`src/rtl/spart_pkg.sv`:
```
// Shared definitions for the SPART bus controller: register addresses,
// configuration-state encoding and a status-byte helper.
package spart_pkg;

    localparam int DIV_W_DEF = 16;

    localparam logic [1:0] ADDR_DATA = 2'b00;
    localparam logic [1:0] ADDR_STAT = 2'b01;
    localparam logic [1:0] ADDR_DBLO = 2'b10;
    localparam logic [1:0] ADDR_DBHI = 2'b11;

    // PEND_HI_RUN is "waiting for the high byte while the old divisor keeps ticking"
    typedef enum logic [1:0] {
        CFG_IDLE        = 2'b00,
        CFG_PEND_HI     = 2'b01,
        CFG_RUN         = 2'b10,
        CFG_PEND_HI_RUN = 2'b11
    } cfg_state_t;

    function automatic logic [7:0] status_byte(input logic tbr, input logic rda);
        return {6'b000000, tbr, rda};
    endfunction

endpackage

```
`src/rtl/spart_baud_gen.sv`:
```
// Baud tick generator: emits a registered one-cycle Enable every div cycles
// while run is high; load restarts the count so the next edge ticks.
module spart_baud_gen
    import spart_pkg::*;
#(
    parameter int DIV_W = DIV_W_DEF
) (
    input  logic             clk,
    input  logic             rst,
    input  logic [DIV_W-1:0] div,
    input  logic             run,
    input  logic             load,
    output logic             Enable
);

    logic [DIV_W-1:0] cnt_q;
    logic [DIV_W-1:0] cnt_d;
    logic             enable_q;
    logic             enable_d;

    // Down-counter next state; divisors 0 and 1 both reload to 0 (tick every cycle)
    always_comb begin
        cnt_d    = cnt_q;
        enable_d = 1'b0;
        if (run) begin
            if (cnt_q == {DIV_W{1'b0}}) begin
                enable_d = 1'b1;
                cnt_d    = (div <= DIV_W'(1)) ? {DIV_W{1'b0}} : (div - DIV_W'(1));
            end else begin
                cnt_d = cnt_q - DIV_W'(1);
            end
        end else begin
            cnt_d = {DIV_W{1'b0}};
        end
        // A commit on the same edge as a tick restarts the count but keeps the tick
        if (load) begin
            cnt_d = {DIV_W{1'b0}};
        end else begin
            cnt_d = cnt_d;
        end
    end

    // Counter and tick registers
    always_ff @(posedge clk or negedge rst) begin
        if (!rst) begin
            cnt_q    <= {DIV_W{1'b0}};
            enable_q <= 1'b0;
        end else begin
            cnt_q    <= cnt_d;
            enable_q <= enable_d;
        end
    end

    assign Enable = enable_q;

endmodule

```
`src/rtl/spart_bus_ctrl.sv`:
```
// SPART bus-side controller: register decode, read-data steering, TX/RX strobes
// and the divisor configuration FSM feeding the baud generator.
module spart_bus_ctrl
    import spart_pkg::*;
#(
    parameter int               DIV_W     = DIV_W_DEF,
    parameter logic [DIV_W-1:0] RESET_DIV = '0
) (
    input  logic       clk,
    input  logic       rst,
    input  logic       IOCS,
    input  logic       IORW,
    input  logic [1:0] IOADDR,
    input  logic [7:0] DATABUS_IN,
    output logic [7:0] DATABUS_OUT,
    output logic       DATABUS_OE,
    input  logic [7:0] RX_DATA,
    input  logic       RDA,
    input  logic       TBR,
    output logic [7:0] TX_DATA,
    output logic       TX_LOAD,
    output logic       RX_READ,
    output logic       Enable
);

    localparam cfg_state_t RST_STATE = (RESET_DIV == '0) ? CFG_IDLE : CFG_RUN;

    cfg_state_t       state_q, state_d;
    logic [DIV_W-1:0] div_q, div_d;
    logic [7:0]       div_lo_q, div_lo_d;
    logic [7:0]       tx_data_q, tx_data_d;

    logic        acc_rd_s, acc_wr_s;
    logic        wr_data_s, wr_dblo_s, wr_dbhi_s, rd_data_s;
    logic        run_s;
    logic [15:0] div_rd_s;
    logic [7:0]  rd_bus_s;

    assign acc_rd_s  = IOCS & IORW;
    assign acc_wr_s  = IOCS & ~IORW;
    assign wr_data_s = acc_wr_s & (IOADDR == ADDR_DATA);
    assign wr_dblo_s = acc_wr_s & (IOADDR == ADDR_DBLO);
    assign wr_dbhi_s = acc_wr_s & (IOADDR == ADDR_DBHI);
    assign rd_data_s = acc_rd_s & (IOADDR == ADDR_DATA);
    assign div_rd_s  = 16'(div_q);
    assign run_s     = (state_q == CFG_RUN) | (state_q == CFG_PEND_HI_RUN);

    // Read-data steering; the bus idles at zero when not being read
    always_comb begin
        rd_bus_s = 8'h00;
        if (acc_rd_s) begin
            case (IOADDR)
                ADDR_DATA: rd_bus_s = RX_DATA;
                ADDR_STAT: rd_bus_s = status_byte(TBR, RDA);
                ADDR_DBLO: rd_bus_s = div_rd_s[7:0];
                ADDR_DBHI: rd_bus_s = div_rd_s[15:8];
                default:   rd_bus_s = 8'h00;
            endcase
        end else begin
            rd_bus_s = 8'h00;
        end
    end

    // Config FSM and register next-state; the full divisor only changes on the high-byte write
    always_comb begin
        state_d   = state_q;
        div_d     = div_q;
        div_lo_d  = div_lo_q;
        tx_data_d = tx_data_q;
        if (wr_data_s) begin
            tx_data_d = DATABUS_IN;
        end else begin
            tx_data_d = tx_data_q;
        end
        if (wr_dblo_s) begin
            div_lo_d = DATABUS_IN;
            case (state_q)
                CFG_IDLE, CFG_PEND_HI:       state_d = CFG_PEND_HI;
                CFG_RUN, CFG_PEND_HI_RUN:    state_d = CFG_PEND_HI_RUN;
                default:                     state_d = CFG_IDLE;
            endcase
        end else if (wr_dbhi_s) begin
            div_d   = DIV_W'({DATABUS_IN, div_lo_q});
            state_d = CFG_RUN;
        end else begin
            state_d = state_q;
        end
    end

    // Configuration and transmit-data registers
    always_ff @(posedge clk or negedge rst) begin
        if (!rst) begin
            state_q   <= RST_STATE;
            div_q     <= RESET_DIV;
            div_lo_q  <= 8'h00;
            tx_data_q <= 8'h00;
        end else begin
            state_q   <= state_d;
            div_q     <= div_d;
            div_lo_q  <= div_lo_d;
            tx_data_q <= tx_data_d;
        end
    end

    spart_baud_gen #(.DIV_W(DIV_W)) u_baud (
        .clk    (clk),
        .rst    (rst),
        .div    (div_q),
        .run    (run_s),
        .load   (wr_dbhi_s),
        .Enable (Enable)
    );

    assign DATABUS_OUT = rd_bus_s;
    assign DATABUS_OE  = acc_rd_s;
    assign TX_DATA     = tx_data_q;
    assign TX_LOAD     = rst & wr_data_s;
    assign RX_READ     = rst & rd_data_s;

endmodule
```
`config.mk`:
```
export PLATFORM = ihp-sg13g2
export DESIGN_NAME = spart_bus_ctrl
export DESIGN_NICKNAME = d
export VERILOG_FILES = /design/src/rtl/spart_pkg.sv /design/src/rtl/spart_baud_gen.sv /design/src/rtl/spart_bus_ctrl.sv
export SDC_FILE = /design/constraint.sdc
export NUM_CORES = 1
export LEC_CHECK = 0
export BUFFER_PORTS_ARGS = -buffer_cell sg13g2_buf_2
export CAP_MARGIN = 15
export CELL_PAD_IN_SITES_DETAIL_PLACEMENT = 1
export CELL_PAD_IN_SITES_GLOBAL_PLACEMENT = 2
export CORE_MARGIN = 20
export CORE_UTILIZATION = 40
export CTS_BUF_LIST = sg13g2_buf_4 sg13g2_buf_8
export CTS_CLUSTER_SIZE = 5
export DETAILED_ROUTE_END_ITERATION = 7
export PLACE_DENSITY_LB_ADDON = 0.1
export SYNTH_ARGS = -nofsm -noshare
export SYNTH_HDL_FRONTEND = slang
export SYNTH_SLANG_ARGS = --single-unit
```
`constraint.sdc`:
```
create_clock -name clk -period 3 [get_ports clk]
set_clock_uncertainty 0.15 [all_clocks]
set_input_delay 0.6 -clock clk [delete_from_list [all_inputs] [get_ports clk]]
set_output_delay 0.6 -clock clk [all_outputs]
set_load 0.01 [all_outputs]
```
Yosys cells after proc, flatten, opt, wreduce, memory -nomap -nowiden
Cells that the tools add are included.
Cells by class
  add/sub/neg operators: 2
  $mul: 0
  div/mod/pow operators: 0
  order comparisons: 1
  equality and inequality tests: 6
  shift-type cells: 0
  multiplexer cells: 11
  bitwise gates (word level): 11
  reduce and logical (&&, ||, !) cells: 7
Operators by type and width (count)
  16-bit 2-to-1 mux: 4
  8-bit one-hot mux with 4 select lines: 1
  16-bit by 1-bit subtractor with 16-bit output (second input constant): 2
  16-bit by 1-bit less-or-equal comparator with 1-bit output (second input constant): 1
  16-bit zero test: 1
  1-bit AND: 8
  2-bit equality test (second input constant): 4
  8-bit 2-to-1 mux: 1
  2-bit by 1-bit equality test with 1-bit output (second input constant): 2
  2-bit zero test: 2
  2-bit 2-to-1 mux: 2
  2-bit one-hot mux with 2 select lines: 1
  2-bit OR reduction: 2
  1-bit 2-to-1 mux: 2
  1-bit inverter: 2
  2-bit AND reduction: 1
  2-bit nonzero test: 1
  1-bit OR: 1
Word-level totals
  flip-flop bits (word level): 51
  latch bits: 0
  RAM bits: 0
  ROM bits: 0
  bits of input ports: 24
  output and inout bits: 20
  word-level logic and storage cells: 44
  memories: 0

Longest topological paths before layout
Gate-level depths: netlist of the first run.
  word-level depth: 5
  mapped depth: 7
  depth with buffers taken out: 5

Modules after synthesis
A second synthesis of the first run with hierarchy kept.
Unflattened totals
  cell total of the unflattened synthesis: 251
  area total of the unflattened synthesis: 4918.8 um^2
Modules (own cells, without submodules)
  spart_bus_ctrl: times used 1, cells an instance 112, area each 2801.4 um^2, sequential area each 1616.6 um^2
  spart_baud_gen: times used 1, cells an instance 139, area each 2117.4 um^2, sequential area each 832.8 um^2

Worst setup path after synthesis of the first run
Ideal clock, no wire load.
  path kind: input-to-output
  from: input IOADDR[1]
  to: output DATABUS_OUT[2]
  arrival: 1089 ps
  required time: 2250 ps
  setup slack: 1161 ps
  stages: 4
  path buffers: 1
  path through: buf_1 -> nor2_2 -> a22oi_1 -> nor2_1
Between the ends
  longest elaborated chain between the ends: 3
  elaborated cells on any way between the ends: 6
  those cells by class: eq/ne (3); mux (2); reduce/logical (1)
Ends and longest elaborated chain
  from (decl): line spart_bus_ctrl.sv:13  | input logic [1:0] IOADDR,
  2-bit equality test, or another cell as far along: line spart_bus_ctrl.sv:52  | case (IOADDR)
  8-bit one-hot mux with 4 select lines (*): line spart_bus_ctrl.sv:52
  8-bit 2-to-1 mux (*): line spart_bus_ctrl.sv:51  | if (acc_rd_s) begin
  to (decl): line spart_bus_ctrl.sv:15  | output logic [7:0] DATABUS_OUT,
Mark *: on every way between the ends. The rest lies on a longest branch, timed or not.

Worst setup path after layout of the first run
  from: input IOADDR[0]
  to: output DATABUS_OUT[0]
Same word-level chain as after synthesis.

==> flow_summary.yaml, run 1 <==
grt:
  grt_use_metal3_pct: 10.51
  grt_use_metal4_pct: 0
  grt-busiest-layer: "Metal2"
  grt_pass1_wl_um: 14670
  antenna_found_initial: 0
  grt_max_degree: 9
  grt_pass1_vias: 2333
  metal2_usage_pct: 13.63
  gr-usage-all-layers_pct: 5.953
  grt_overflow: 0
hold_path:
  hold_end: "u_baud.Enable"
  hold_class: "reg -> reg"
  whs_path_depth: 1
  min-delay-start: "state_q[1]"
floorplan:
  die_y_um: 149.3
  die_area_um2: 22280
  n_tap_cell: 0
  die_w_um: 149.3
  ios: 44
  core_area_um2: 11530
  start_util_pct: 41.41
  row_count: 28
setup_path:
  timing.rr.end: "u_baud.cnt_q[7]"
  critical_path.endpoint_type: "primary output"
  cp.required_ns: 2.25
  rrSetupSlack_ns: 1.33
  crit_type: "in -> out"
  arrival_ns: 1.35
  crit_path_max_fanout: 6
  r2r_cells: 6
  r2r-start: "u_baud.cnt_q[0]"
  start_kind: "primary input"
final_layout:
  final_cells: 309
  seqCellArea_um2: 2449
  nFillCells: 759
  multi_input_area_um2: 2195
  diodes: 0
  nNetsFinal: 329
  final_util_pct: 46.52
  drive_gt1_share_pct: 18.45
  stdcell_area_um2: 5365
  syn_to_final_growth_pct: 12.35
status:
  outcome: "completed"
yosys:
  ys_types: 33
  syn_nets: 265
  synthMuxAreaShare_pct: 15.27
  synth_comb_area_leader: "simple AND/OR/NAND/NOR gates"
  ys_ff_latch: 50
  synth.avg_cell_area_um2: 19.82
  synthTopCellsByCount: "50 x dfrbpq_1, 36 x mux2_1, 14 x a21oi_1, 14 x nor3_1, 13 x o21ai_1"
  synthSimpleGateAreaFrac_pct: 18.16
  synth_top_area_share_pct: 51.29
  yosysWarnings: 1
  synth.most_common_cell: "dfrbpq_1"
  synth_compound_area_share_pct: 7.670
  yosysSeqAreaShare_pct: 51.29
  synth-xor-area-share_pct: 4.863
  synthCells: 241
  syn-cell-area_um2: 4776
  ys.flop_type: "dfrbpq_1"
  synth_top_area_cell: "dfrbpq_1"
  ys_top_cells_by_area: "dfrbpq_1 51%, mux2_1 14%, a21oi_1 2.7%"
pwr:
  total_power_mw: 2.009
  powerDensity_nw_per_um2: 374.4
  p_leak_nw: 387.6
  peakVddDrop_uv: 2338
clocking:
  ctsResizeCount: 0
  htree_levels: 3
  clockBufferDepth: 2
  cts.sinks: 50
  cts.hold.buffers_added: 0
  insertion_delay_ns: 0.24
  cts-root-buf: "buf_4"
  cts_tree: "done"
  path_clk_slew_ns: 0.05
  numCtsBuffers: 9
  cts_setup_buffers: 0
route:
  dr.pass1.iters: 3
  wl_metal2_um: 4771
  route.detailed.drc: 0
  wl_per_cell_um: 30.05
  dr.first_iter.drc_count: 48
  wl_metal3_um: 4496
  wl_metal4_um: 18
  ant_nets: 0
  via_per_inst: 6.566
  vias: 2029
  finalWirelength_um: 9286
timing:
  tightest_slew_ns: 0.5394
  timing.final.max_slew_violations: 0
  fin_ws_ns: 0.9048
  finalHoldWorstSlack_ns: 0.1575
  final.setup.tns_ns: 0
  slew_headroom_pct: 78.49
  fmax_mhz: 477.3
  hold_viol_final: 0
  rsz0062_at_grt: "false"
  period_minus_slack_ns: 2.095
  drv_fanout: 0
  fin_crit_sh_pct: 69.84
  setup_viol: 0
placement:
  place_ws_ns: 0.9113
  port_buffers: 43
  post_dp_cell_area_um2: 5202
  dpl.hpwl_um: 7211
  finalWeightedCongestion: 0.5506
  post-place-cells: 294
job:
  drv_cap: 0
==> worst max path at each step <==
stage,from,to,slack (ns),depth (start not counted)
3_3_place_gp,IOADDR[0],DATABUS_OUT[0],0.93,5
2_1_floorplan,IOADDR[1],DATABUS_OUT[2],1.16,4
5_1_grt,IOADDR[0],DATABUS_OUT[5],0.85,6
4_1_cts,IOADDR[0],DATABUS_OUT[0],0.90,5
6_report,IOADDR[0],DATABUS_OUT[0],0.90,5
3_5_place_dp,IOADDR[0],DATABUS_OUT[0],0.91,5
==> routing by layer <==
layer   vias up  part of all wire (%)
Metal4        0                  0.19
Metal5        -                     0
Metal2      967                    51
Metal1     1056                     -
Metal3        6                    48
==> final cells by class <==
cell class	instances	area share (%)
sequential	50	45.65
multi-input combinational	177	40.92
timing repair buffer	63	9.976
clock buffer	9	2.435
clock inverter	6	0.6087
inverter	4	0.4058
==> logic make-up after synthesis <==
logic type | Yosys count
XOR/XNOR | 16
AND/OR/NAND/NOR | 86
multiplexers | 38
flip-flops | 50
buffers and inverters | 14
AO/OA/AOI/OAI | 37
==> cells in the final DEF, fill, tap and decap left out, types with 9 or more instances in the layout <==
master / Yosys / layout
buf_1: 4 / 20
buf_4: 2 / 9
nand3_1: 10 / 10
mux2_1: 36 / 36
nor2_1: 10 / 10
dfrbpq_1: 50 / 50
buf_2: 3 / 43
o21ai_1: 13 / 13
inv_1: 4 / 10
a21oi_1: 14 / 14
nor3_1: 14 / 14
==> worst max-delay path, stage by stage <==
cell and delay [ns]:
buf_2 0.10, buf_1 0.20, mux4_1 0.28, nor2b_1 0.08
buf_2 0.09
==> flip-flops by register name (all words and copies together) (netlist names) <==
signal and cells:
TX_DATA 8, u_baud.Enable 1, state_q 1, div_lo_q 8
u_baud.cnt_q 16, div_q 16
==> power by group <==
part / switching (mW) / total (mW) / internal, mW
Clock: 0.150 / 0.267 / 0.117
Combinational: 0.203 / 0.448 / 0.245
Sequential: 0.130 / 1.29 / 1.16
Total: 0.482 / 2.01 / 1.53
Note: power is estimated with default switching activity, not from simulation.
==> run 2: changes to the inputs <==
==> constraint.sdc (replaced) <==
create_clock -name clk -period 2 [get_ports clk]
set_clock_uncertainty 0.15 [all_clocks]
set_input_delay 0.4 -clock clk [delete_from_list [all_inputs] [get_ports clk]]
set_output_delay 0.4 -clock clk [all_outputs]
set_load 0.01 [all_outputs]
==> run 2 against run 1 <==
Register-to-register slack worse by 0.93 ns. Largest power group unchanged. Non-clock buffer count is 2 higher. Sequential share of layout area is 0.14 points lower. Largest cell class unchanged.
==> flow_summary.yaml, run 2 (synthesis results as in run 1) <==
status:
  outcome: "completed"
setup_path:
  r2r_cells: 6
  crit_end: "DATABUS_OUT[0]"
  crit_type: "in -> out"
  timing.rr.end: "u_baud.cnt_q[15]"
  crit_path_max_fanout: 6
  crit_path_cell_trace: "buf_2 > buf_1 > mux4_1 > nor2b_1 > buf_2"
  critical_path.endpoint_type: "primary output"
  crit_top_cell: "buf_2"
  start_kind: "primary input"
  arrival_ns: 1.16
  rrSetupSlack_ns: 0.40
  cp-startpoint: "IOADDR[0]"
  max_stage_delay_ns: 0.28
  slowest_stage: "mux4_1"
  r2r-start: "u_baud.cnt_q[0]"
  cp.required_ns: 1.45
timing:
  drv_fanout: 0
  period_minus_slack_ns: 1.708
  rsz0062_at_grt: "false"
  hold_viol_final: 0
  fmax_mhz: 585.5
  slew_headroom_pct: 85.55
  timing.final.max_slew_violations: 0
  setup_viol: 0
  fin_crit_sh_pct: 85.40
  tightest_slew_ns: 0.3623
  final.setup.tns_ns: 0
final_layout:
  nFillCells: 770
  drive_gt1_share_pct: 18.65
  final_cells: 311
  multi_input_area_um2: 2195
  nNetsFinal: 331
  seqCellArea_um2: 2449
  final_common_cell: "dfrbpq_1"
  syn_to_final_growth_pct: 12.69
  final_cell_mix: "50 x dfrbpq_1, 44 x buf_2, 36 x mux2_1"
  diodes: 0
  top_regs: "div_q (16), u_baud.cnt_q (16)"
route:
  dr.first_iter.drc_count: 79
  wl_metal4_um: 0
  dr.pass1.iters: 4
  wl_metal3_um: 4453
  finalWirelength_um: 9304
  vias: 2015
  via_per_inst: 6.479
  ant_nets: 0
  wl_per_cell_um: 29.92
  route.detailed.drc: 0
  wl_metal2_um: 4851
clocking:
  path_clk_slew_ns: 0.05
  insertion_delay_ns: 0.24
  cts.hold.buffers_added: 0
  htree_levels: 3
  cts-root-buf: "buf_4"
  cts.sinks: 50
  cts_tree: "done"
  numCtsBuffers: 9
  cts_setup_buffers: 0
  ctsResizeCount: 0
  clockBufferDepth: 2
floorplan:
  die_area_um2: 22280
  die_w_um: 149.3
  die_y_um: 149.3
  n_tap_cell: 0
  row_count: 28
  start_util_pct: 41.41
  core_area_um2: 11530
  ios: 44
pwr:
  powerDensity_nw_per_um2: 561.5
  p_leak_nw: 383.5
  peakVddDrop_uv: 5054
hold_path:
  whs_path_depth: 1
  hold_class: "reg -> reg"
grt:
  grt_pass1_wl_um: 14770
  grt_pass1_vias: 2290
  grt_overflow: 0
  grt_max_degree: 9
  antenna_found_initial: 0
  gr-usage-all-layers_pct: 6.109
job:
  drv_cap: 0
placement:
  post-place-cells: 296
  port_buffers: 43
  finalWeightedCongestion: 0.5539
  dpl.hpwl_um: 7246
[run 2: cell count changes in the layout (fill, tap and decap cells not counted)]
cell   before  now
buf_1      20   21
buf_2      43   44
[run 2: layout make-up]
type                            instances  area share, %
Sequential cell                        50          45.52
Multi-Input combinational cell        177          40.80
Timing Repair Buffer                   65          10.25
Clock buffer                            9          2.428
Clock inverter                          6         0.6069
Inverter                                4         0.4046
[run 2: critical path, delay by kind of cell]
kind | cells | cell delay [ns]
mux | 1 | 0.28
simple gates | 1 | 0.08
buf+inv | 3 | 0.40
[run 2: per-stage QoR]
| stage | utilization, % | total power, mW | cell area (µm²) | setup slack, ns | hold slack (ns) |
|---|---|---|---|---|---|
| 6_report | 46.66 | 3.022 | 5382 | 0.2921 | 0.1529 |
| 5_1_grt | 46.66 | 3.194 | 5382 | 0.2365 | 0.1654 |
| 4_1_cts | 46.66 | 3.049 | 5382 | 0.2911 | 0.1555 |
| 3_5_place_dp | 45.25 | 2.646 | 5218 | 0.2923 | 0.1437 |
| 3_3_place_gp | 45.25 | 2.637 | 5218 | 0.3253 | 0.1353 |
| 2_1_floorplan | - | 2.426 | 4776 | 0.5610 | 0.1223 |
[run 2: worst min path at each step]
stage | from | end | slack, ns
after floorplan | state_q[1] | u_baud.Enable | 0.12
after global placement | state_q[1] | u_baud.Enable | 0.14
after detailed placement | state_q[1] | u_baud.Enable | 0.14
after CTS | state_q[1] | u_baud.Enable | 0.16
after global routing | DATABUS_IN[7] | div_q[15] | 0.17
final | state_q[1] | u_baud.Enable | 0.15
[run 2: report_power, final]
group | switching (mW) | total [mW] | internal (mW)
sequential | 0.186 | 1.93 | 1.75
clock | 0.226 | 0.401 | 0.175
combinational | 0.318 | 0.687 | 0.370
[run 2: routing by layer]
| metal | share of wire (%) | global-route usage (%) | vias up |
|---|---|---|---|
| Metal1 | - | - | 1058 |
| Metal2 | 52 | 14.41 | 957 |
| Metal3 | 48 | 10.47 | 0 |
| Metal4 | 0 | 0 | 0 |
| Metal5 | 0 | 0 | - |
==> run 3: changes to the inputs <==
==> constraint.sdc (replaced) <==
create_clock -name clk -period 2 [get_ports clk]
set_clock_uncertainty 0.15 [all_clocks]
set_input_delay 0.2 -clock clk [delete_from_list [all_inputs] [get_ports clk]]
set_output_delay 0.2 -clock clk [all_outputs]
set_load 0.01 [all_outputs]
==> run 3 against run 2 <==
Sequential share of layout area down 0.46 points. Non-clock buffer count up 4. Core utilization up 0.47 points. Via count about the same. Worst hold slack worse by 0.13 ns. Combinational power down 1%. Largest power group unchanged. Highest routed layer is now Metal4.
==> flow_summary.yaml, run 3 (synthesis results as in run 1) <==
status:
  outcome: "completed"
clocking:
  path_clk_slew_ns: 0.05
  numCtsBuffers: 9
  cts_tree: "done"
  clockBufferDepth: 2
  htree_levels: 3
  cts-root-buf: "buf_4"
  insertion_delay_ns: 0.23
  ctsResizeCount: 0
  cts.sinks: 50
timing:
  final.setup.tns_ns: 0
  fin_crit_sh_pct: 77.15
  timing.final.max_slew_violations: 0
  hold_viol_final: 0
  tightest_slew_ns: 0.3512
  drv_fanout: 0
  finalHoldWorstSlack_ns: 0.02039
  setup_viol: 0
  rsz0062_at_grt: "false"
  fmax_mhz: 648.1
  period_minus_slack_ns: 1.543
  slew_headroom_pct: 85.99
pwr:
  peakVddDrop_uv: 3852
  netSwitchingPower_uw: 733.6
  powerDensity_nw_per_um2: 556.9
  sequentialPowerShare_pct: 64.4
  p_leak_nw: 381.2
  internal_power_mw: 2.293
  pwr-share-clk_pct: 13.2
  power_switching_share_pct: 24.23
  p_comb_share_pct: 22.4
placement:
  dpl.hpwl_um: 7289
  port_buffers: 43
  finalWeightedCongestion: 0.5584
hold_path:
  whs_path_depth: 2
  hold_end: "div_lo_q[6]"
  min-delay-start: "DATABUS_IN[6]"
  hold_class: "in -> reg"
setup_path:
  max_stage_delay_ns: 0.29
  r2r_cells: 6
  critical_path.endpoint_type: "flop"
  cp.required_ns: 1.96
  crit_path_max_fanout: 7
  arrival_ns: 1.50
  start_kind: "flop"
  timing.rr.end: "u_baud.cnt_q[9]"
  crit_type: "reg -> reg"
  crit_top_cell: "nand3_1"
  r2r-start: "div_q[3]"
  rrSetupSlack_ns: 0.46
  crit_path_cell_trace: "nor4_1 > and3_1 > nand3_1 > buf_1 > nand3_1 > o21ai_1"
  cp-startpoint: "div_q[3]"
  slowest_stage: "nor4_1"
floorplan:
  die_y_um: 149.3
  n_tap_cell: 0
  die_area_um2: 22280
  core_area_um2: 11530
  ios: 44
  row_count: 28
  start_util_pct: 41.41
  die_w_um: 149.3
route:
  vias: 2014
  finalWirelength_um: 9331
  via_per_inst: 6.394
  route.detailed.drc: 0
  wl_metal2_um: 4779
  wl_metal3_um: 4420
  dr.pass1.iters: 4
  wl_metal4_um: 131
  ant_nets: 0
  wl_per_cell_um: 29.62
  dr.first_iter.drc_count: 84
grt:
  gr-usage-all-layers_pct: 6.036
  grt_max_degree: 9
  grt_pass1_vias: 2297
  grt_overflow: 0
  grt_pass1_wl_um: 14790
  antenna_found_initial: 0
final_layout:
  final_cell_mix: "50 x dfrbpq_1, 43 x buf_2, 36 x mux2_1"
  nNetsFinal: 335
  diodes: 0
  top_regs: "div_q (16), u_baud.cnt_q (16)"
  nFillCells: 768
  final_common_cell: "dfrbpq_1"
  syn_to_final_growth_pct: 13.83
  drive_gt1_share_pct: 18.10
job:
  drv_cap: 0
[run 3: power by group through the flow]
stage,sequential [mW],clock (mW),combinational [mW]
after detailed placement,1.97,0,0.679
after CTS,1.95,0.414,0.689
after global routing,1.98,0.447,0.764
after floorplan,1.90,0,0.525
after global placement,1.96,0,0.678
final,1.95,0.400,0.679
[run 3: layer usage]
metal / up-vias / part of all wire (%) / GRT usage, %
Metal5: - / 0 / 0
Metal4: 0 / 1.4 / 0
Metal3: 18 / 47 / 10.29
Metal2: 931 / 51 / 14.30
Metal1: 1065 / - / -
[run 3: final cells by class]
class / count / area, µm² / area share (%)
Sequential cell: 50 / 2449 / 45.06
Multi-Input combinational cell: 177 / 2195 / 40.39
Timing Repair Buffer: 69 / 606.0 / 11.15
Inverter: 4 / 21.77 / 0.4005
Clock buffer: 9 / 130.6 / 2.403
Clock inverter: 6 / 32.66 / 0.6008
[run 3: worst max path at each step]
stage | endpoint | slack (ns)
finish | u_baud.cnt_q[9] | 0.46
global route | u_baud.cnt_q[12] | 0.35
CTS | u_baud.cnt_q[9] | 0.46
detailed placement | div_q[6] | 0.39
global placement | div_q[14] | 0.43
floorplan | u_baud.cnt_q[15] | 0.67
[run 3: worst max-delay path, delay by kind of cell, from the launching register on]
kind            cells  cell delay [ns]
simple gates        4             0.77
flops               1             0.24
buf+inv             1             0.19
compound gates      1             0.08
[run 3: repair_timing]
action	in CTS	in global routing
hold buffers	2	1
endpoints found under the hold margin	2	1
setup buffers	0	0
[run 3: metrics by stage]
step | setup WS (ns) | util, % | total power, mW | instances | instance area, µm²
after CTS | 0.4591 | 47.00 | 3.053 | 314 | 5420
after global placement | 0.4281 | 45.30 | 2.639 | 297 | 5224
after detailed placement | 0.3862 | 45.30 | 2.647 | 297 | 5224
after global routing | 0.3454 | 47.14 | 3.194 | 315 | 5436
final | 0.4571 | 47.14 | 3.027 | 315 | 5436
after floorplan | 0.6720 | - | 2.426 | 241 | 4776
